File: src/rtl/axis_multimode_pattern_generator_if.sv
// AXI4-Stream bus carrying the generator output: data, valid/ready, last and channel id.
interface axis_multimode_pattern_generator_if #(
    parameter int DATA_WIDTH = 24,
    parameter int ID_WIDTH   = 1
);
    logic [DATA_WIDTH-1:0] tdata;
    logic                  tvalid;
    logic                  tready;
    logic                  tlast;
    logic [ID_WIDTH-1:0]   tid;

    modport master (
        output tdata,
        output tvalid,
        output tlast,
        output tid,
        input  tready
    );

    modport slave (
        input  tdata,
        input  tvalid,
        input  tlast,
        input  tid,
        output tready
    );
endinterface

File: src/rtl/axis_multimode_pattern_generator.sv
// Multi-mode AXI4-Stream test-pattern source. A divided-rate tick starts a frame of
// NUM_CHANNELS beats (sample + channel index) from a ramp, triangle, constant or LFSR
// value generator. Ticks that arrive while a frame is still in flight are counted.
module axis_multimode_pattern_generator #(
    parameter int          DATA_WIDTH    = 24,
    parameter int          NUM_CHANNELS  = 2,
    parameter longint      COUNTER_START = 0,
    parameter longint      COUNTER_END   = 100,
    parameter longint      COUNTER_INCR  = 1,
    parameter int          DIVIDER       = 5,
    parameter logic [31:0] LFSR_SEED     = 32'h1
) (
    input  logic                                      m_axis_aclk,
    input  logic                                      m_axis_aresetn,
    input  logic                                      enable,
    input  logic [1:0]                                mode,
    axis_multimode_pattern_generator_if.master        m_axis,
    output logic [15:0]                               overrun_count
);

    localparam int ID_WIDTH  = (NUM_CHANNELS > 1) ? $clog2(NUM_CHANNELS) : 1;
    localparam int DIV_WIDTH = (DIVIDER > 1) ? $clog2(DIVIDER) : 1;
    localparam int VW        = DATA_WIDTH + 1;

    localparam logic [VW-1:0]        START_W   = VW'(COUNTER_START);
    localparam logic [VW-1:0]        END_W     = VW'(COUNTER_END);
    localparam logic [VW-1:0]        INCR_W    = VW'(COUNTER_INCR);
    localparam logic [DIV_WIDTH-1:0] DIV_LAST  = DIV_WIDTH'(DIVIDER - 1);
    localparam logic [ID_WIDTH-1:0]  LAST_CH   = ID_WIDTH'(NUM_CHANNELS - 1);
    localparam logic [31:0]          LFSR_POLY = 32'h80200003;

    // Reject parameter sets the value generator cannot represent.
    generate
        if (DATA_WIDTH < 8 || DATA_WIDTH > 32) begin : g_bad_data_width
            $error("DATA_WIDTH must be within 8..32");
        end
        if (NUM_CHANNELS < 1 || NUM_CHANNELS > 8) begin : g_bad_channels
            $error("NUM_CHANNELS must be within 1..8");
        end
        if (COUNTER_START < 0 || COUNTER_START > COUNTER_END ||
            COUNTER_END >= (longint'(1) << DATA_WIDTH)) begin : g_bad_bounds
            $error("need 0 <= COUNTER_START <= COUNTER_END < 2**DATA_WIDTH");
        end
        if (COUNTER_INCR < 1 || COUNTER_INCR >= (longint'(1) << DATA_WIDTH)) begin : g_bad_incr
            $error("COUNTER_INCR must be within 1..2**DATA_WIDTH-1");
        end
        if (DIVIDER < 1) begin : g_bad_divider
            $error("DIVIDER must be at least 1");
        end
        if (LFSR_SEED == 32'h0) begin : g_bad_seed
            $error("LFSR_SEED must be nonzero");
        end
    endgenerate

    typedef enum logic {
        IDLE,
        SEND
    } state_t;

    state_t                 state;
    state_t                 state_next;
    logic [DIV_WIDTH-1:0]   div_cnt;
    logic                   tick;
    logic                   accept_tick;
    logic                   drop_tick;
    logic                   beat_done;
    logic                   frame_done;
    logic [ID_WIDTH-1:0]    next_tid;

    logic [VW-1:0]          value;
    logic                   dir_down;
    logic [31:0]            lfsr;
    logic [1:0]             last_mode;

    logic                   restart;
    logic [VW-1:0]          cur_value;
    logic                   cur_dir_down;
    logic [31:0]            cur_lfsr;
    logic [VW-1:0]          up_value;
    logic [VW-1:0]          down_value;
    logic                   up_fits;
    logic                   down_fits;
    logic [VW-1:0]          value_next;
    logic                   dir_next;
    logic [31:0]            lfsr_next;
    logic [DATA_WIDTH-1:0]  sample;

    assign tick     = enable && (div_cnt == DIV_LAST);
    assign next_tid = m_axis.tid + 1'b1;

    // Sample-rate divider; disabling holds it at zero so re-enable waits a full period.
    always_ff @(posedge m_axis_aclk or negedge m_axis_aresetn) begin
        if (!m_axis_aresetn) begin
            div_cnt <= '0;
        end else if (!enable || tick) begin
            div_cnt <= '0;
        end else begin
            div_cnt <= div_cnt + 1'b1;
        end
    end

    // Frame state register.
    always_ff @(posedge m_axis_aclk or negedge m_axis_aresetn) begin
        if (!m_axis_aresetn) begin
            state <= IDLE;
        end else begin
            state <= state_next;
        end
    end

    // Frame sequencing: a tick starts a frame only when idle, otherwise it is dropped.
    always_comb begin
        state_next  = state;
        accept_tick = 1'b0;
        drop_tick   = 1'b0;
        beat_done   = 1'b0;
        frame_done  = 1'b0;
        case (state)
            IDLE: begin
                if (tick) begin
                    accept_tick = 1'b1;
                    state_next  = SEND;
                end
            end
            SEND: begin
                drop_tick = tick;
                beat_done = m_axis.tvalid && m_axis.tready;
                if (beat_done && m_axis.tlast) begin
                    frame_done = 1'b1;
                    state_next = IDLE;
                end
            end
            default: state_next = IDLE;
        endcase
    end

    // Registered beat outputs; each beat carries the frame sample plus its channel index.
    always_ff @(posedge m_axis_aclk or negedge m_axis_aresetn) begin
        if (!m_axis_aresetn) begin
            m_axis.tvalid <= 1'b0;
            m_axis.tdata  <= '0;
            m_axis.tlast  <= 1'b0;
            m_axis.tid    <= '0;
        end else if (accept_tick) begin
            m_axis.tvalid <= 1'b1;
            m_axis.tdata  <= sample;
            m_axis.tid    <= '0;
            m_axis.tlast  <= (LAST_CH == '0);
        end else if (frame_done) begin
            m_axis.tvalid <= 1'b0;
            m_axis.tlast  <= 1'b0;
            m_axis.tid    <= '0;
        end else if (beat_done) begin
            m_axis.tdata  <= m_axis.tdata + 1'b1;
            m_axis.tid    <= next_tid;
            m_axis.tlast  <= (next_tid == LAST_CH);
        end
    end

    // Value generator next state; a mode change restarts from START/seed and emits that.
    always_comb begin
        restart      = (mode != last_mode);
        cur_value    = restart ? START_W : value;
        cur_dir_down = restart ? 1'b0 : dir_down;
        cur_lfsr     = restart ? LFSR_SEED : lfsr;
        up_value     = cur_value + INCR_W;
        down_value   = cur_value - INCR_W;
        up_fits      = (up_value <= END_W);
        down_fits    = (cur_value >= (START_W + INCR_W));
        value_next   = cur_value;
        dir_next     = cur_dir_down;
        lfsr_next    = cur_lfsr;
        sample       = cur_value[DATA_WIDTH-1:0];
        case (mode)
            2'd0: begin
                value_next = up_fits ? up_value : START_W;
            end
            2'd1: begin
                if (!cur_dir_down) begin
                    if (up_fits) begin
                        value_next = up_value;
                    end else begin
                        dir_next   = 1'b1;
                        value_next = down_fits ? down_value : START_W;
                    end
                end else begin
                    if (down_fits) begin
                        value_next = down_value;
                    end else begin
                        dir_next   = 1'b0;
                        value_next = up_fits ? up_value : END_W;
                    end
                end
            end
            2'd2: begin
                value_next = START_W;
                sample     = START_W[DATA_WIDTH-1:0];
            end
            default: begin
                lfsr_next = cur_lfsr[0] ? ((cur_lfsr >> 1) ^ LFSR_POLY) : (cur_lfsr >> 1);
                sample    = cur_lfsr[DATA_WIDTH-1:0];
            end
        endcase
    end

    // Generator state only advances when a tick is accepted into a new frame.
    always_ff @(posedge m_axis_aclk or negedge m_axis_aresetn) begin
        if (!m_axis_aresetn) begin
            value     <= START_W;
            dir_down  <= 1'b0;
            lfsr      <= LFSR_SEED;
            last_mode <= 2'd0;
        end else if (accept_tick) begin
            value     <= value_next;
            dir_down  <= dir_next;
            lfsr      <= lfsr_next;
            last_mode <= mode;
        end
    end

    // Saturating count of ticks lost because a frame was still being sent.
    always_ff @(posedge m_axis_aclk or negedge m_axis_aresetn) begin
        if (!m_axis_aresetn) begin
            overrun_count <= 16'd0;
        end else if (drop_tick && (overrun_count != 16'hFFFF)) begin
            overrun_count <= overrun_count + 16'd1;
        end
    end

endmodule

File: src/flat_wrapper.sv
// flat-port wrapper written by rule: the top's interface ports become plain ports
module axis_multimode_pattern_generator_flat 
#(
    parameter int          DATA_WIDTH    = 24,
    parameter int          NUM_CHANNELS  = 2,
    parameter longint      COUNTER_START = 0,
    parameter longint      COUNTER_END   = 100,
    parameter longint      COUNTER_INCR  = 1,
    parameter int          DIVIDER       = 5,
    parameter logic [31:0] LFSR_SEED     = 32'h1
)
  (m_axis_aclk, m_axis_aresetn, enable, mode, overrun_count, m_axis_tdata, m_axis_tvalid, m_axis_tlast, m_axis_tid, m_axis_tready);
  axis_multimode_pattern_generator_if #(.DATA_WIDTH(DATA_WIDTH), .ID_WIDTH((1))) m_axis_i ();
  input  logic m_axis_aclk;
  input  logic m_axis_aresetn;
  input  logic enable;
  input  logic [1:0] mode;
  output logic [15:0] overrun_count;
  output wire logic [$bits(m_axis_i.tdata)-1:0] m_axis_tdata;
  output wire logic [$bits(m_axis_i.tvalid)-1:0] m_axis_tvalid;
  output wire logic [$bits(m_axis_i.tlast)-1:0] m_axis_tlast;
  output wire logic [$bits(m_axis_i.tid)-1:0] m_axis_tid;
  input wire logic [$bits(m_axis_i.tready)-1:0] m_axis_tready;
  assign m_axis_tdata = m_axis_i.tdata;
  assign m_axis_tvalid = m_axis_i.tvalid;
  assign m_axis_tlast = m_axis_i.tlast;
  assign m_axis_tid = m_axis_i.tid;
  assign m_axis_i.tready = m_axis_tready;
  axis_multimode_pattern_generator #(.DATA_WIDTH(DATA_WIDTH), .NUM_CHANNELS(NUM_CHANNELS), .COUNTER_START(COUNTER_START), .COUNTER_END(COUNTER_END), .COUNTER_INCR(COUNTER_INCR), .DIVIDER(DIVIDER), .LFSR_SEED(LFSR_SEED)) u_core (.m_axis_aclk(m_axis_aclk), .m_axis_aresetn(m_axis_aresetn), .enable(enable), .mode(mode), .m_axis(m_axis_i), .overrun_count(overrun_count));
endmodule
File: config.mk
export PLATFORM = asap7
export DESIGN_NAME = axis_multimode_pattern_generator_flat
export DESIGN_NICKNAME = d
export VERILOG_FILES = /design/src/rtl/axis_multimode_pattern_generator_if.sv /design/src/rtl/axis_multimode_pattern_generator.sv /design/src/flat_wrapper.sv
export SDC_FILE = /design/constraint.sdc
export NUM_CORES = 1
export LEC_CHECK = 0
export ABC_CLOCK_PERIOD_IN_PS = 1340
export BUFFER_PORTS_ARGS = -buffer_cell BUFx2_ASAP7_75t_R
export CAP_MARGIN = 10
export CORE_UTILIZATION = 25
export CORNER = WC
export CTS_CLUSTER_DIAMETER = 30
export DETAILED_ROUTE_END_ITERATION = 8
export PLACE_DENSITY = 0.51
export SYNTH_ARGS = -nofsm -noshare
export SYNTH_HDL_FRONTEND = slang
export SYNTH_SLANG_ARGS = --single-unit
File: constraint.sdc
# times in ps, capacitances in fF
create_clock -name m_axis_aclk -period 1340 [get_ports m_axis_aclk]
set_input_delay 134 -clock m_axis_aclk [delete_from_list [all_inputs] [get_ports m_axis_aclk]]
set_output_delay 134 -clock m_axis_aclk [all_outputs]
set_load 0.5 [all_outputs]
File: asap7_excerpts/config.mk
# Some lines of asap7/config.mk
# A value set with ?= is a default, which the design's own settings replace.
export DONT_USE_CELLS          = *x1p*_ASAP7* *xp*_ASAP7*
export DONT_USE_CELLS          += SDF* ICG*
export IO_PLACER_H             ?= M4
export IO_PLACER_V             ?= M5
export MIN_ROUTING_LAYER       ?= M2
export MIN_CLK_ROUTING_LAYER   ?= M4
export MAX_ROUTING_LAYER       ?= M7
File: asap7_excerpts/tech.lef
# Some lines of asap7/lef/asap7_tech_1x_201209.lef
LAYER M2
  TYPE ROUTING ;
  DIRECTION HORIZONTAL ;
  WIDTH 0.018 ;
  PITCH 0.045 0.036 ;
END M2
LAYER M3
  TYPE ROUTING ;
  DIRECTION VERTICAL ;
  PITCH 0.036 ;
  WIDTH 0.018 ;
END M3
LAYER M4
  TYPE ROUTING ;
  DIRECTION HORIZONTAL ;
  PITCH 0.048 ;
  WIDTH 0.024 ;
END M4
LAYER M5
  TYPE ROUTING ;
  DIRECTION VERTICAL ;
  PITCH 0.048 ;
  WIDTH 0.024 ;
END M5
LAYER M6
  TYPE ROUTING ;
  DIRECTION HORIZONTAL ;
  PITCH 0.064 ;
  WIDTH 0.032 ;
END M6
LAYER M7
  TYPE ROUTING ;
  DIRECTION VERTICAL ;
  PITCH 0.064 ;
  WIDTH 0.032 ;
  TYPE ROUTING ;
  DIRECTION VERTICAL ;
END M7
# Some lines of asap7/lef/asap7sc7p5t_28_R_1x_220121a.lef
SITE asap7sc7p5t
  CLASS CORE ;
  SIZE 0.054 BY 0.270 ;
END asap7sc7p5t
File: asap7_excerpts/setRC.tcl
# Some lines of asap7/setRC.tcl
# Resistance in kohm and capacitance in fF, per um of wire. Final timing uses extracted values instead.
set_layer_rc -layer M2 -resistance 4.62311E-02 -capacitance 1.84542E-01
set_layer_rc -layer M3 -resistance 3.63251E-02 -capacitance 1.53955E-01
set_layer_rc -layer M4 -resistance 2.03083E-02 -capacitance 1.89434E-01
set_layer_rc -layer M5 -resistance 1.93005E-02 -capacitance 1.71593E-01
set_layer_rc -layer M6 -resistance 1.18619E-02 -capacitance 1.76146E-01
set_layer_rc -layer M7 -resistance 1.25311E-02 -capacitance 1.47030E-01
set_wire_rc -signal -resistance 3.23151E-02 -capacitance 1.73323E-01
set_wire_rc -clock -resistance 5.13971E-02 -capacitance 1.44549E-01
File: asap7_excerpts/cells.lib
/* Excerpt of the cell library that the flow read, with its values unchanged. It holds, for a
   selection of cell families, the type with the most total area after synthesis of the first run.
   It also covers part of the worst setup path after layout of the first run. Some of that path's
   arcs have their delay table, with only the index points near the path's slews and loads. Of an
   arc's conditions, only those that set its delay on the path are kept. Further tables are
   examples, with their first few index points only. Units and nominal conditions, the same in each
   file, are given once. Everything else is left out. */
/* asap7/lib/NLDM/asap7sc7p5t_AO_RVT_SS_nldm_211120.lib.gz */
library (asap7sc7p5t_AO_RVT_SS_nldm_211120) {
  delay_model : table_lookup;
  capacitive_load_unit (1,ff);
  leakage_power_unit : "1pW";
  time_unit : "1ps";
  voltage_unit : "1V";
  nom_temperature : 100;
  nom_voltage : 0.63;
  operating_conditions (PVT_0P63V_100C) {
    process : 1;
    temperature : 100;
    voltage : 0.63;
  }
  lu_table_template (delay_template_7x7_x1) {
    variable_1 : input_net_transition;
    variable_2 : total_output_net_capacitance;
  }
  cell (AO21x1_ASAP7_75t_R) {
    area : 0.08748;
    leakage_power () {
      value : 1595.57;
    }
    pin (Y) {
      direction : output;
      function : "(A1 * A2) + (B)";
      timing () {
        related_pin : "B";
        timing_sense : positive_unate;
        timing_type : combinational;
        when : "(!A1 * A2)";
        cell_fall (delay_template_7x7_x1) {
          index_1 ("5, 10, 20");
          index_2 ("0.72, 1.44, 2.88");
          values ( \
            "31.2939, 35.9284, 43.8623", \
            "32.5565, 37.1781, 45.1118", \
            "34.9007, 39.5338, 47.4676" \
          );
        }
      }
    }
    pin (A1) {
      direction : input;
      capacitance : 0.514506;
      rise_capacitance : 0.514506;
      fall_capacitance : 0.50706;
    }
    pin (A2) {
      direction : input;
      capacitance : 0.528252;
      rise_capacitance : 0.528014;
      fall_capacitance : 0.528252;
    }
    pin (B) {
      direction : input;
      capacitance : 0.529141;
      rise_capacitance : 0.525341;
      fall_capacitance : 0.529141;
    }
  }
}
/* asap7/lib/NLDM/asap7sc7p5t_OA_RVT_SS_nldm_211120.lib.gz */
library (asap7sc7p5t_OA_RVT_SS_nldm_211120) {
  cell (OAI22x1_ASAP7_75t_R) {
    area : 0.1458;
    leakage_power () {
      value : 2409.13;
    }
    pin (Y) {
      direction : output;
      function : "(!A1 * !A2) + (!B1 * !B2)";
    }
    pin (A1) {
      direction : input;
      capacitance : 0.986373;
      rise_capacitance : 0.978498;
      fall_capacitance : 0.986373;
    }
    pin (A2) {
      direction : input;
      capacitance : 1.12479;
      rise_capacitance : 1.12479;
      fall_capacitance : 1.12278;
    }
    pin (B1) {
      direction : input;
      capacitance : 0.900174;
      rise_capacitance : 0.900174;
      fall_capacitance : 0.897666;
    }
    pin (B2) {
      direction : input;
      capacitance : 1.03847;
      rise_capacitance : 1.03847;
      fall_capacitance : 1.02743;
    }
  }
}
/* asap7/lib/NLDM/asap7sc7p5t_SEQ_RVT_SS_nldm_220123.lib */
library (asap7sc7p5t_SEQ_RVT_SS_nldm_220123) {
  lu_table_template (delay_template_7x7) {
    variable_1 : input_net_transition;
    variable_2 : total_output_net_capacitance;
  }
  power_lut_template (passive_power_template_7x1) {
    variable_1 : input_transition_time;
  }
  cell (DFFASRHQNx1_ASAP7_75t_R) {
    area : 0.37908;
    leakage_power () {
      value : 4004.39;
    }
    pin (QN) {
      direction : output;
      function : "IQN";
      timing () {
        related_pin : "CLK";
        timing_sense : non_unate;
        timing_type : rising_edge;
        cell_fall (delay_template_7x7) {
          index_1 ("40, 80");
          index_2 ("2.88, 5.76, 11.52");
          values ( \
            "116.347, 136.878, 169.595", \
            "127.4, 147.952, 180.674" \
          );
        }
      }
    }
    pin (CLK) {
      direction : input;
      capacitance : 0.433982;
      rise_capacitance : 0.433982;
      fall_capacitance : 0.433396;
      internal_power () {
        when : "(!D * !RESETN * !SETN * !QN)";
        rise_power (passive_power_template_7x1) {
          index_1 ("5, 10");
          values ( \
            "0.212268, 0.210696" \
          );
        }
      }
    }
    pin (D) {
      direction : input;
      capacitance : 0.527811;
      rise_capacitance : 0.527811;
      fall_capacitance : 0.521693;
    }
    pin (RESETN) {
      direction : input;
      capacitance : 0.704025;
      rise_capacitance : 0.704025;
      fall_capacitance : 0.701066;
    }
    pin (SETN) {
      direction : input;
      capacitance : 1.02641;
      rise_capacitance : 1.02641;
      fall_capacitance : 1.0259;
    }
    ff (IQN,IQNN) {
      clear : "!SETN";
      clocked_on : "CLK";
      next_state : "!D";
      preset : "!RESETN";
    }
  }
}
/* asap7/lib/NLDM/asap7sc7p5t_SIMPLE_RVT_SS_nldm_211120.lib.gz */
library (asap7sc7p5t_SIMPLE_RVT_SS_nldm_211120) {
  lu_table_template (delay_template_7x7_x1) {
    variable_1 : input_net_transition;
    variable_2 : total_output_net_capacitance;
  }
  cell (AND3x1_ASAP7_75t_R) {
    area : 0.08748;
    pin (Y) {
      direction : output;
      function : "(A * B * C)";
      timing () {
        related_pin : "C";
        timing_sense : positive_unate;
        timing_type : combinational;
        cell_fall (delay_template_7x7_x1) {
          index_1 ("40, 80, 160");
          index_2 ("0.72, 1.44");
          values ( \
            "34.0864, 38.1808", \
            "43.0254, 47.39", \
            "54.7418, 59.4017" \
          );
        }
      }
    }
    pin (A) {
      direction : input;
      capacitance : 0.548668;
      rise_capacitance : 0.547046;
      fall_capacitance : 0.548668;
    }
    pin (B) {
      direction : input;
      capacitance : 0.511133;
      rise_capacitance : 0.511133;
      fall_capacitance : 0.501984;
    }
    pin (C) {
      direction : input;
      capacitance : 0.510343;
      rise_capacitance : 0.510343;
      fall_capacitance : 0.499426;
    }
  }
  cell (OR3x1_ASAP7_75t_R) {
    area : 0.08748;
    leakage_power () {
      value : 1201.74;
    }
    pin (Y) {
      direction : output;
      function : "(A) + (B) + (C)";
    }
    pin (A) {
      direction : input;
      capacitance : 0.549179;
      rise_capacitance : 0.549179;
      fall_capacitance : 0.548439;
    }
    pin (B) {
      direction : input;
      capacitance : 0.510903;
      rise_capacitance : 0.504309;
      fall_capacitance : 0.510903;
    }
    pin (C) {
      direction : input;
      capacitance : 0.511424;
      rise_capacitance : 0.50249;
      fall_capacitance : 0.511424;
    }
  }
  cell (XNOR2x2_ASAP7_75t_R) {
    area : 0.16038;
    leakage_power () {
      value : 3279.96;
    }
    pin (Y) {
      direction : output;
      function : "(A * B) + (!A * !B)";
      timing () {
        related_pin : "B";
        timing_sense : negative_unate;
        timing_type : combinational;
        when : "!A";
        cell_rise (delay_template_7x7_x1) {
          index_1 ("20, 40, 80");
          index_2 ("1.44, 2.88, 5.76");
          values ( \
            "46.7809, 52.0103, 61.6559", \
            "52.4053, 57.6436, 67.4198", \
            "60.2124, 65.4359, 75.0696" \
          );
        }
      }
    }
    pin (A) {
      direction : input;
      capacitance : 0.902191;
      rise_capacitance : 0.901377;
      fall_capacitance : 0.902191;
    }
    pin (B) {
      direction : input;
      capacitance : 0.858791;
      rise_capacitance : 0.858791;
      fall_capacitance : 0.773648;
    }
  }
}
Yosys cells after proc, flatten, opt, wreduce, memory -nomap -nowiden

Index checks and enable logic that the tools add are counted.

Register bits after elaboration: 106
Word-level logic and storage cells: 73

Magnitude comparators: 2
Eq/ne operators: 6
Mux-type cells: 34
Reduce and logical (&&, ||, !) cells: 13
Bitwise gates (word level): 2
Add/subtract/negate cells: 6

Operators with widths:

| operator              | number |
|---|---|
| $mux 25               | 7 |
| $mux 32               | 3 |
| $pmux 25 s3           | 1 |
| $mux 24               | 3 |
| $pmux 24 s2           | 1 |
| $add 25x1->25 const B | 1 |
| $ge 25x1->1 const B   | 1 |
| $le 25x7->1 const B   | 1 |
| $sub 25x1->25 const B | 1 |
| $add 24x1->24 const B | 1 |
| $mux 1                | 17 |
| $add 16x1->16 const B | 1 |
| $ne 16x16->1 const B  | 1 |
| $logic_and 1x1->1     | 4 |
| $not 3->4             | 1 |
| $reduce_bool 2->1     | 2 |
| $add 3x1->3 const B   | 1 |
| $eq 3x3->1 const B    | 1 |
| $mux 3                | 1 |
| $reduce_bool 3->1     | 1 |
| $reduce_or 3->1       | 1 |
| $eq 2x1->1 const B    | 1 |
| $eq 2x2->1 const B    | 1 |
| $logic_not 2->1       | 1 |
| other kinds (9)       | 9 |

Depth between registers and ports, before layout

Gate-level depths: netlist of the first run.

Depth after elaboration: 8
Mapped depth: 15
Gate-level depth less buffers: 10

Worst setup path after synthesis of the first run

Ideal clock, no wire load.

Kind: input port to flip-flop
Start: input mode[1]
End: register u_core.value[21]
Library setup time: 12.3 ps
Data arrival time: 812.2 ps
Setup slack: 515.4 ps
Stages on the path: 13
Cell sequence: BUFx3 > XNOR2x2 > BUFx2 > OR5x1 > OR5x1 > XOR2x2 > OA21x2 > AND4x1 > AO21x1 > BUFx2 > OAI21x1 > AO21x1 > OA21x2

Longest elaborated chain between the ends: 8

RTL lines:

| what                   | RTL line                                | text |
|---|---|---|
| start: declaration     | flat_wrapper.sv:17                      | `input logic [1:0] mode;` |
| $ne 2x2->1             | axis_multimode_pattern_generator.sv:162 | `restart = (mode != last_mode);` |
| $mux 25                | axis_multimode_pattern_generator.sv:163 | `cur_value = restart ? START_W : value;` |
| $add 25x1->25          | axis_multimode_pattern_generator.sv:166 | `up_value = cur_value + INCR_W;` |
| $le 25x7->1            | axis_multimode_pattern_generator.sv:168 | `up_fits = (up_value <= END_W);` |
| $mux 25                | axis_multimode_pattern_generator.sv:191 | `value_next = up_fits ? up_value : END_W;` |
| $mux 25                | axis_multimode_pattern_generator.sv:187 | `if (down_fits) begin` |
| $mux 25                | axis_multimode_pattern_generator.sv:179 | `if (!cur_dir_down) begin` |
| $pmux 25 s3 (*)        | axis_multimode_pattern_generator.sv:174 | `case (mode)` |
| end signal: assignment | axis_multimode_pattern_generator.sv:214 | `value <= value_next;` |
| end: declaration       | axis_multimode_pattern_generator.sv:70  | `logic [VW-1:0] value;` |

Every way passes the cells marked *; elsewhere a longest branch is shown, timed or not.
A chain may end at the register's enable or synchronous reset.

Worst setup path after layout of the first run

Start: register u_core.value[3]
End: register u_core.value[12]

Longest elaborated chain between the ends: 7

RTL lines:

| what            | RTL line |
|---|---|
| $mux 25 (*)     | axis_multimode_pattern_generator.sv:163 |
| $add 25x1->25   | axis_multimode_pattern_generator.sv:166 |
| $le 25x7->1     | axis_multimode_pattern_generator.sv:168 |
| $mux 25         | axis_multimode_pattern_generator.sv:191 |
| $mux 25         | axis_multimode_pattern_generator.sv:187 |
| $mux 25         | axis_multimode_pattern_generator.sv:179 |
| $pmux 25 s3 (*) | axis_multimode_pattern_generator.sv:174 |

Marked as above.

The excerpt's cells in the synthesized netlist of the first run

Cells by type:

| library cell     | number | area of all instances (um^2) |
|---|---|---|
| DFFASRHQNx1      | 106    | 40.182 |
| OAI22x1          | 40     | 5.832 |
| AO21x1           | 53     | 4.636 |
| OR3x1            | 53     | 4.636 |
| XNOR2x2          | 28     | 4.491 |
| AND3x1           | 29     | 2.537 |
| other types (25) | 442    | 40.941 |
| all cells        | 751    | 103.256 |

Slew, load and delay along the final worst setup path of the first run

Loads are pin plus wire capacitance. Wire resistance can move a delay away from a plain table lookup.

Kind: flip-flop to flip-flop
Clock arrival at the launching flip-flop: 103.2 ps

Arc by arc:

| library cell | arc       | transitions  | input wire delay (ps) | slew at the input (ps) | fanout | load capacitance (fF) | cell delay (ps) | arrival at the output (ps) |
|---|---|---|---|---|---|---|---|---|
| DFFASRHQNx1  | CLK to QN | rise to fall | 0.0                   | 51.9                   | 7      | 7.15                  | 147.2           | 250.4 |
| OR4x1        | D to Y    | fall to fall | 1.7                   | 104.2                  | 9      | 8.32                  | 116.3           | 368.4 |
| OR5x1        | E to Y    | fall to fall | 2.4                   | 103.4                  | 5      | 3.04                  | 103.1           | 473.9 |
| OR5x1        | D to Y    | fall to fall | 0.2                   | 53.5                   | 1      | 0.97                  | 80.3            | 554.4 |
| XNOR2x2      | B to Y    | fall to rise | 0.1                   | 29.4                   | 1      | 0.83                  | 47.2            | 601.7 |
| AND3x1       | A to Y    | rise to rise | 0.1                   | 16.9                   | 2      | 1.15                  | 39.0            | 640.8 |
| AND4x1       | B to Y    | rise to rise | 0.1                   | 25.8                   | 6      | 4.35                  | 73.1            | 714.0 |
| AO21x1       | A2 to Y   | rise to rise | 0.4                   | 75.3                   | 16     | 13.11                 | 119.1           | 833.5 |
| NOR2x1       | B to Y    | rise to fall | 7.1                   | 204.8                  | 5      | 3.20                  | 73.9            | 914.5 |
| AND3x1       | C to Y    | fall to fall | 0.2                   | 78.8                   | 1      | 0.60                  | 42.0            | 956.7 |
| AO21x1       | B to Y    | fall to fall | 0.0                   | 15.1                   | 1      | 0.55                  | 32.6            | 989.3 |

Data arrival time: 989.4 ps
Data required time: 1440.5 ps
Setup slack: 451.1 ps

==> results of run 1 <==
-- power groups by stage --
stage,Combinational [mW],Clock (mW),Sequential (mW)
floorplan,0.170,0,0.134
global placement,0.180,0,0.153
detailed placement,0.180,0,0.153
CTS,0.181,0.0422,0.151
global route,0.190,0.0443,0.154
finish,0.181,0.0414,0.151
-- final timing paths --
kind                                                   from                            to  slack, ps  cells after the start
worst min register to register   u_core.lfsr[1]$_DFFE_PN0P_    u_core.lfsr[1]$_DFFE_PN0P_         80                      1
min in group asynchronous                    m_axis_aresetn   u_core.lfsr[23]$_DFFE_PN0P_         63                      1
worst max register to register  u_core.value[3]$_DFFE_PN0P_  u_core.value[12]$_DFFE_PN0P_        451                     10
max in group asynchronous                    m_axis_aresetn    u_core.lfsr[0]$_DFFE_PN1P_       1041                      2
worst max-delay path            u_core.value[3]$_DFFE_PN0P_  u_core.value[12]$_DFFE_PN0P_        451                     10
worst min-delay path                                 enable   u_core.div_cnt[1]$_DFF_PN0_         57                      2
-- worst max-delay path: cells and delay by family (launching register included) --
kind	cells	cell delay [ps]
simple gates	7	528
compound gates	2	152
flops	1	147
xor+xnor	1	47
-- metal layers --
layer  routed length (um)  global-route usage (%)  vias to the layer above
M1                      -                       -                     2785
M2                   1080                    15.0                     4561
M3                   1250                    12.0                      382
M4                    178                    1.62                       37
M5                     42                    1.11                        0
M6                      0                       0                        0
M7                      0                       0                        -
-- registers in the layout, summed over array words and instances (netlist names), 2 cells and up --
name,flops
u_core.last_mode,2
u_core.m_axis.tdata,24
u_core.overrun_count,16
u_core.div_cnt,3
u_core.value,25
u_core.lfsr,32
-- placed cells by master, fill, tap and decap left out, drive strengths merged, types with 21 or more instances in the layout --
cell type / instances
AND2: 26
AND3: 29
AO21: 53
BUF: 66
DFFASRHQN: 106
INV: 80
NAND2: 25
NOR2: 25
OA21: 43
OA211: 32
OAI22: 40
OR2: 26
OR3: 53
OR4: 21
TIEHI: 106
XNOR2: 28
-- cell families (layout without fill, tap and decap cells) --
family                    count (synthesis)  in the layout
AOI/OAI and AO/OA                       230            230
xor gates and xnor gates                 43             43
buffers and inverters                   135            148
DFF                                     106            106
other                                     1            106
and+or+nand+nor                         236            236
-- metrics by stage --
stage	hold slack [ps]	setup WS, ps	util [%]
6_report	57.2	451	28.2
5_1_grt	49.2	431	28.2
4_1_cts	52.8	457	28.2
3_5_place_dp	80.9	355	27.7
3_3_place_gp	81.0	366	27.7
2_1_floorplan	77.7	515	-
-- final cells by class --
cell class | instances | area [um2]
Fill cell | 1877 | 290
Multi-Input combinational cell | 509 | 55.4
Sequential cell | 106 | 40.2
Tie cell | 106 | 4.64
Tap cell | 148 | 4.32
Timing Repair Buffer | 56 | 4.21
Inverter | 76 | 3.32
Clock buffer | 10 | 1.09
Clock inverter | 6 | 1.01
==> impl_metrics.ini, run 1 <==
[status]
status = finished clean

[power]
switching_share_of_total_power_pct = 42.4
p_int_mw = 0.214
power.ir.vdd_worst_v = 0.000799
pnr_total_power_mw = 0.374
power_frac_comb_pct = 48.4
clock_power_share_pct = 11.1
static-leakage-power_nw = 1130
p_per_area_nw_per_um2 = 3270
p_seq_share_pct = 40.5
power.switching_mw = 0.158

[placement]
globalplace.congestion = 0.589
placedCellCount = 1001
placed_instance_area_um2 = 112
io_buffers = 48
place_hpwl_um = 1810

[critical_path]
startpoint_type = register
critical_path.max_stage_delay_ps = 147
critPathArrivalTime_ps = 989
critical_path.cell_chain = OR4x1, OR5x1, OR5x1, XNOR2x2, AND3x1, AND4x1, AO21x1, NOR2x1, AND3x1, AO21x1
critical_path.max_fanout = 16
critPathRequiredTime_ps = 1440
worst_setup_path_end_kind = register
crit_path_top_delay_cell = DFFASRHQNx1
setup_cp_type = register to register

[die]
rows = 74
core_region_area_um2 = 405
dieArea_um2 = 498
ioPinCount = 49
fp.dieW_um = 22.3
die_height_um = 22.3
starting_utilization_of_the_core_area_pct = 25.5

[sta]
setup-violations-final = 0
rsz0062_at_grt = false
fin_skew_ps = 8.33
timing.final.max_slew_violations = 0
slew_headroom_pct = 13.7
final_hold_viol_count = 0
tightest_slew_ps = 276
fin_tns_setup_ps = 0
max_freq_ghz = 1.12
min_period_ps = 889
post-route-period-util_pct = 66.3

[global_routing]
largest_net_degree_at_the_start_of_global_routing = 65
grt_pass1_wl_um = 3910
number_of_global_route_vias_before_repair = 6814
overflow = 0
globalRouteTotalUtil_pct = 6.10

[synthesis]
post-synth-top-count-cell = DFFASRHQNx1
synth-simple-area-share_pct = 21.3
synth-xor-area-share_pct = 6.68
yosys.area.top_type_share_pct = 38.9
synth_compound_gate_area_share_pct = 25.7
dominantRegCellSynth = DFFASRHQNx1
main_combinational_cell_family_by_area_after_synthesis = compound AO/OA/AOI/OAI gates
leading_area_contributor_after_synthesis = DFFASRHQNx1
synthAdderAreaFrac_pct = 0
synth-seq-area-share_pct = 38.9
post_synth_most_frequent_cells = DFFASRHQNx1 (106), INVx1 (76), BUFx2 (56)
synth_cell_types = 31
postSynthAreaPerCell_um2 = 0.137
leading_cell_types_by_total_area_after_synthesis = DFFASRHQNx1 (39%), OAI22x1 (5.6%), AO21x1 (4.5%)
yosysWarningCount = 1
synth.ff_latch_count = 106
syn-instance-count = 751
synthesis.area_um2 = 103
synth_async_sr_flop_share_pct = 100

[route]
drt_iter0_markers = 256
post_drt_via_cell_ratio = 7.64
antenna_violating_nets_post_route = 0
route.final.wire_length_um = 2560
route.detailed.drc = 0
post_drt_wl_per_cell_um = 2.51
routed-via-count = 7765
drt-pass1-iter-count = 4

[clock_tree]
cts_htree_levels = 3
clkTransAtPathRegs_ps = 52
number_of_buffers_created_by_cts = 9
post_cts_resize_count = 0
ctsLongestPathBuffers = 2
cts_post_setup_buffers_inserted = 0
clock_tree_from_tritoncts = done
clock_sink_count = 106
clock-root-buffer = BUFx4
worst_skew_pair.late_latency_ps = 104
ctsHoldBuffers = 0

[cells_and_area]
num_antenna_cells = 0
area_delta_synth_final_pct = 10.5
drive_above_1_share_pct = 28.8
layout.cell_area.non_filler_um2 = 114
non_filler_instance_count_after_layout = 1017
fin_nets = 870

[job]
drv.max_cap_violation_count = 0

[worst_hold_path]
hold_path_class = primary input to register
Power figures use the tool's default switching activity.
==> inputs of run 2 (changes only) <==
--- a/config.mk
+++ b/config.mk
@@ -5,7 +5,7 @@
 export SDC_FILE = /design/constraint.sdc
 export NUM_CORES = 1
 export LEC_CHECK = 0
-export ABC_CLOCK_PERIOD_IN_PS = 1340
+export ABC_CLOCK_PERIOD_IN_PS = 840
 export BUFFER_PORTS_ARGS = -buffer_cell BUFx2_ASAP7_75t_R
 export CAP_MARGIN = 10
 export CORE_UTILIZATION = 25
==> constraint.sdc (replaced) <==
# times in ps, capacitances in fF
create_clock -name m_axis_aclk -period 840 [get_ports m_axis_aclk]
set_input_delay 84 -clock m_axis_aclk [delete_from_list [all_inputs] [get_ports m_axis_aclk]]
set_output_delay 84 -clock m_axis_aclk [all_outputs]
set_load 0.5 [all_outputs]
==> run 2 against run 1 <==
Compared with the run above: non-clock buffer count grew 37; cell count up 3.6%; fmax grew 15%; largest power group unchanged; highest routed layer unchanged; critical path type unchanged; setup slack got worse by 390 ps; largest cell class unchanged; cell area increased by 2.4%; wire length increased by 2.3%; worst hold slack got worse by 49 ps; die area is the same; critical path depth is the same; sequential cell count is the same; clock skew increased by 2.0 ps; register-to-register slack worse by 390 ps.
==> impl_metrics.ini, run 2 (synthesis gave the netlist of run 1 again) <==
[power]
pnr_total_power_mw = 0.613
power.ir.vdd_worst_v = 0.00119
p_per_area_nw_per_um2 = 5250
static-leakage-power_nw = 1170

[critical_path]
worst_path_most_repeated_cell = OR3x1
worst_setup_path_end_kind = register
worstReg2RegStart = u_core.m_axis.tdata[0]$_DFFE_PN0P_
startpoint_type = register
critical_path.cell_chain = OR3x1, OR4x1, OR5x1, OR5x1, OR4x1, OR3x1, OR3x1, OA222x2, INVx1, AO22x1
critPathRequiredTime_ps = 916
crit_end = u_core.m_axis.tdata[22]$_DFFE_PN0P_
r2r_cells = 10
r2r_slack_ps = 64
critical_path.max_stage_delay_ps = 123
crit_path_top_delay_cell = DFFASRHQNx1
setup_cp_type = register to register
critical_path.max_fanout = 5
critPathArrivalTime_ps = 851
crit_start = u_core.m_axis.tdata[0]$_DFFE_PN0P_
worst_path_dominant_cell_family = simple AND/OR/NAND/NOR gates
r2r-end = u_core.m_axis.tdata[22]$_DFFE_PN0P_
critical_path.n_buffers_inverters = 1
worst-path-stages = 10

[clock_tree]
clock_tree_from_tritoncts = done
worst_skew_pair.late_latency_ps = 107
ctsLongestPathBuffers = 2
clkTransAtPathRegs_ps = 50
clock_sink_count = 106
post_cts_resize_count = 0
cts_post_setup_buffers_inserted = 0
clock-root-buffer = BUFx4
number_of_buffers_created_by_cts = 9
cts_htree_levels = 3

[route]
drt-pass1-iter-count = 4
wirelength_m2_um = 1110
post_drt_via_cell_ratio = 7.52
drt_iter0_markers = 182
route.final.wire_length_um = 2610
antenna_violating_nets_post_route = 0
routed-via-count = 7925
m3RoutedLength_um = 1300
route.detailed.drc = 0
post_drt_wl_per_cell_um = 2.48
m4_length_um = 165

[sta]
fin_skew_ps = 10.3
final_hold_viol_count = 0
setup-violations-final = 0
tightest_slew_ps = 267
fin_tns_setup_ps = 0
max_freq_ghz = 1.29
post-route-period-util_pct = 92.3
rsz0062_at_grt = false
min_period_ps = 776
slew_headroom_pct = 16.7
timing.final.max_slew_violations = 0

[global_routing]
overflow = 0
number_of_global_route_vias_before_repair = 7034
globalRouteTotalUtil_pct = 6.28
largest_net_degree_at_the_start_of_global_routing = 57
grt_pass1_wl_um = 3990

[placement]
io_buffers = 48
place_hpwl_um = 1890
globalplace.congestion = 0.561

[cells_and_area]
num_antenna_cells = 0
final_cell_mix = DFFASRHQNx1 (106), TIEHIx1 (106), BUFx2 (89)
fillers = 1957
drive_above_1_share_pct = 31.7
seqCellArea_um2 = 40.2
area_delta_synth_final_pct = 13.1
regMostFlops = u_core.lfsr
multi_input_comb_area_um2 = 55.4
fin_nets = 907
largest_reg_flops = 32
biggestRegsByFlops = u_core.lfsr x32, u_core.value x25, u_core.m_axis.tdata x24

[die]
fp.dieW_um = 22.3
dieArea_um2 = 498
die_height_um = 22.3
starting_utilization_of_the_core_area_pct = 25.5
rows = 74
core_region_area_um2 = 405
ioPinCount = 49

[worst_hold_path]
hold_path_class = primary input to async pin

[status]
status = finished clean

[job]
drv.max_cap_violation_count = 0
run 2: final cells by class:
cell class                      instances  area share (%)
Tie cell                              106            3.97
Timing Repair Buffer                   93            5.94
Sequential cell                       106            34.4
Inverter                               76            2.85
Tap cell                              148            3.69
Clock inverter                          6           0.923
Multi-Input combinational cell        509            47.4
Clock buffer                           10           0.849
run 2: stage by stage:
stage               cell area, um2  setup slack (ps)  instances  hold WS, ps  util [%]
floorplan                      108              65.4        856         41.2         -
global placement               115              65.9       1037         80.8      28.3
detailed placement             115              59.0       1037         81.6      28.3
CTS                            117              64.7       1054         6.28      28.9
global route                   117              38.6       1054         6.21      28.9
finish                         117              64.4       1054         8.40      28.9
run 2: what timing repair did:
| action | 4_1_cts | 5_1_grt |
|---|---|---|
| hold buffers | 1 | 0 |
| endpoints found under the setup margin | 0 | 0 |
| endpoints found under the hold margin | 1 | 0 |
run 2: worst min path at each step:
stage | slack [ps] | cells after the start | end
final | 8 | 1 | u_core.lfsr[14]$_DFFE_PN0P_
after global routing | 6 | 1 | u_core.lfsr[9]$_DFFE_PN0P_
after CTS | 6 | 1 | u_core.lfsr[14]$_DFFE_PN0P_
after detailed placement | 82 | 1 | u_core.lfsr[16]$_DFFE_PN0P_
after global placement | 81 | 1 | u_core.lfsr[16]$_DFFE_PN0P_
after floorplan | 41 | 0 | u_core.lfsr[0]$_DFFE_PN1P_
run 2: layer usage:
metal / track usage [%] / up-vias / part of all wire (%)
M7: 0 / - / 0
M6: 0 / 0 / 0
M5: 0.970 / 0 / 1.5
M4: 1.54 / 47 / 6.3
M3: 12.8 / 390 / 50
M2: 15.2 / 4629 / 42
M1: - / 2859 / -
run 2: where the power goes:
| group | leakage (nW) | switching [mW] | internal, mW |
|---|---|---|---|
| logic | 883 | 0.164 | 0.163 |
| registers | 258 | 0.0493 | 0.170 |
| clock network | 28.3 | 0.0447 | 0.0207 |
| total | 1170 | 0.258 | 0.354 |
run 2: worst register-to-register path: stages (launching register included):
cell and delay, ps:
DFFASRHQNx1 123, OR3x1 61, OR4x1 81, OR5x1 101, OR5x1 87, OR4x1 79
OR3x1 65, OR3x1 53, OA222x2 51, INVx1 14, AO22x1 34
==> inputs of run 3 (changes only) <==
--- a/config.mk
+++ b/config.mk
@@ -5,14 +5,13 @@
 export SDC_FILE = /design/constraint.sdc
 export NUM_CORES = 1
 export LEC_CHECK = 0
-export ABC_CLOCK_PERIOD_IN_PS = 840
+export ABC_CLOCK_PERIOD_IN_PS = 665
 export BUFFER_PORTS_ARGS = -buffer_cell BUFx2_ASAP7_75t_R
 export CAP_MARGIN = 10
 export CORE_UTILIZATION = 25
 export CORNER = WC
-export CTS_CLUSTER_DIAMETER = 30
 export DETAILED_ROUTE_END_ITERATION = 8
-export PLACE_DENSITY = 0.51
+export PLACE_DENSITY = 0.52
 export SYNTH_ARGS = -nofsm -noshare
 export SYNTH_HDL_FRONTEND = slang
 export SYNTH_SLANG_ARGS = --single-unit
==> constraint.sdc (replaced) <==
# times in ps, capacitances in fF
create_clock -name m_axis_aclk -period 665 [get_ports m_axis_aclk]
set_input_delay 66.5 -clock m_axis_aclk [delete_from_list [all_inputs] [get_ports m_axis_aclk]]
set_output_delay 66.5 -clock m_axis_aclk [all_outputs]
set_load 0.5 [all_outputs]
==> run 3 against run 2 <==
Compared with the run above: the flow now finishes with violations (setup timing); first-iteration DRC count is 21% higher; critical path depth up 2; cell area grew 7.5%; setup slack worse by 110 ps; core utilization is 2.2 points higher; sequential power up 22%; power increased by 40%; combinational power grew 52%; via count is 5.2% higher; clock skew increased by 0.32 ps; register-to-register slack worse by 110 ps; wire length rose by 4.9%; critical path type unchanged; critical endpoint is now u_core.dir_down$_DFFE_PN0P_.
==> impl_metrics.ini, run 3 (synthesis gave the netlist of run 1 again) <==
[placement]
globalplace.congestion = 0.581
preCtsSetupSlack_ps = -51.7
io_buffers = 48
place_hpwl_um = 2020

[power]
power.switching_mw = 0.347
p_per_area_nw_per_um2 = 6820
p_seq_share_pct = 31.4
p_int_mw = 0.508
clock_power_share_pct = 10.6
power.ir.vdd_worst_v = 0.00202
static-leakage-power_nw = 1350
power_frac_comb_pct = 58.1
switching_share_of_total_power_pct = 40.5

[critical_path]
worstReg2RegStart = u_core.last_mode[0]$_DFFE_PN0P_
setup_cp_type = register to register
critPathArrivalTime_ps = 812
startpoint_type = register
r2r-end = u_core.dir_down$_DFFE_PN0P_
critPathRequiredTime_ps = 766
worst_setup_path_end_kind = register
critical_path.max_fanout = 10
r2r_slack_ps = -46
r2r_cells = 12

[clock_tree]
cts_htree_levels = 3
worst_skew_pair.late_latency_ps = 106
number_of_buffers_created_by_cts = 9
clock_tree_from_tritoncts = done
clkTransAtPathRegs_ps = 54
ctsLongestPathBuffers = 2
clock-root-buffer = BUFx4
clock_sink_count = 106

[cells_and_area]
finalCoreUtilization_pct = 31.0
layout.cells.most_common = BUFx2
fin_nets = 998
area_delta_synth_final_pct = 21.6
biggestRegsByFlops = u_core.lfsr x32, u_core.value x25, u_core.m_axis.tdata x24
regMostFlops = u_core.lfsr
num_antenna_cells = 0
drive_above_1_share_pct = 38.5
final_cell_mix = BUFx2 (143), DFFASRHQNx1 (106), TIEHIx1 (106)
largest_reg_flops = 32

[route]
route.final.wire_length_um = 2740
route.detailed.drc = 0
post_drt_via_cell_ratio = 7.28
routed-via-count = 8340
antenna_violating_nets_post_route = 0
drt-pass1-iter-count = 4
post_drt_wl_per_cell_um = 2.40
drt_iter0_markers = 220

[global_routing]
number_of_global_route_vias_before_repair = 7236
overflow = 0
globalRouteTotalUtil_pct = 6.51
grt_pass1_wl_um = 4140
largest_net_degree_at_the_start_of_global_routing = 38

[status]
status = finished, violations left
violations = setup timing

[sta]
finalWorstSetupSlack_ps = -46.2
final_hold_viol_count = 0
post-route-period-util_pct = 107
slew_headroom_pct = 44.1
rsz0062_at_grt = true
setup-violations-final = 27
fin_skew_ps = 10.6
hold-worst-slack_ps = 11.0
max_freq_ghz = 1.41
timing.final.max_slew_violations = 0
min_period_ps = 711
tightest_slew_ps = 179

[job]
drv.max_cap_violation_count = 0

[die]
core_region_area_um2 = 405
die_height_um = 22.3
dieArea_um2 = 498
fp.dieW_um = 22.3
ioPinCount = 49
rows = 74
starting_utilization_of_the_core_area_pct = 25.5

[worst_hold_path]
hold_path_class = primary input to async pin
## run 3: how the worst max path moves through the flow
stage	startpoint	end	slack, ps	cells after the start
after floorplan	u_core.m_axis.tdata[0]$_DFFE_PN0P_	u_core.m_axis.tdata[22]$_DFFE_PN0P_	-87	10
after global placement	mode[0]	u_core.value[2]$_DFFE_PN0P_	-45	12
after detailed placement	mode[0]	u_core.value[1]$_DFFE_PN0P_	-52	12
after CTS	u_core.last_mode[1]$_DFFE_PN0P_	u_core.value[6]$_DFFE_PN0P_	-43	11
after global routing	u_core.last_mode[0]$_DFFE_PN0P_	u_core.dir_down$_DFFE_PN0P_	-61	13
final	u_core.last_mode[0]$_DFFE_PN0P_	u_core.dir_down$_DFFE_PN0P_	-46	12
## run 3: metrics by stage
step / power (mW) / instance area [um2] / cells / setup TNS (ps)
after floorplan: 0.618 / 108 / 856 / -1070
after global placement: 0.739 / 121 / 1109 / -745
after detailed placement: 0.739 / 121 / 1109 / -883
after CTS: 0.847 / 125 / 1137 / -698
after global routing: 0.889 / 126 / 1145 / -1343
final: 0.856 / 126 / 1145 / -911
## run 3: power groups by stage
| stage | logic [mW] | registers [mW] | clock network (mW) |
|---|---|---|---|
| after floorplan | 0.348 | 0.269 | 0 |
| after global placement | 0.466 | 0.272 | 0 |
| after detailed placement | 0.467 | 0.272 | 0 |
| after CTS | 0.486 | 0.268 | 0.0924 |
| after global routing | 0.520 | 0.272 | 0.0965 |
| final | 0.497 | 0.268 | 0.0905 |
## run 3: cell type report
class | instances | area, um2
clock buffer | 10 | 1.12
clock inverter | 6 | 1.36
fill | 1941 | 279
inverter | 76 | 3.32
multi-input combinational | 510 | 55.9
sequential | 106 | 40.2
tap | 148 | 4.32
tie | 106 | 4.64
timing repair buffer | 183 | 14.7
## run 3: critical path, stage by stage (launching register included)
cell and delay (ps):
DFFASRHQNx1 101, XNOR2x2 73, OR5x1 96, BUFx3 40
OR5x1 66, XNOR2x2 47, AND3x1 39, AND4x2 56
AO21x2 60, BUFx6f 39, NOR2x2 18, BUFx6f 35
AO21x1 34
## run 3: layer usage
| metal | part of all wire (%) | up-vias | track usage, % | wire [um] |
|---|---|---|---|---|
| M1 | - | 3042 | - | - |
| M2 | 44 | 4862 | 16.6 | 1200 |
| M3 | 48 | 387 | 12.6 | 1310 |
| M4 | 6.9 | 47 | 1.41 | 188 |
| M5 | 1.4 | 2 | 1.03 | 38 |
| M6 | 0 | 0 | 0 | 0 |
| M7 | 0 | - | 0 | 0 |
## run 3: what timing repair did
| action | 4_1_cts | 5_1_grt |
|---|---|---|
| resized for setup | 16 | 4 |
| hold buffers | 4 | 0 |
| endpoints found under the setup margin | 28 | 29 |
| pin swaps | 11 | 17 |
| gates cloned | 1 | 0 |
| setup buffers | 7 | 8 |
| hold endpoints to repair | 38 | 0 |
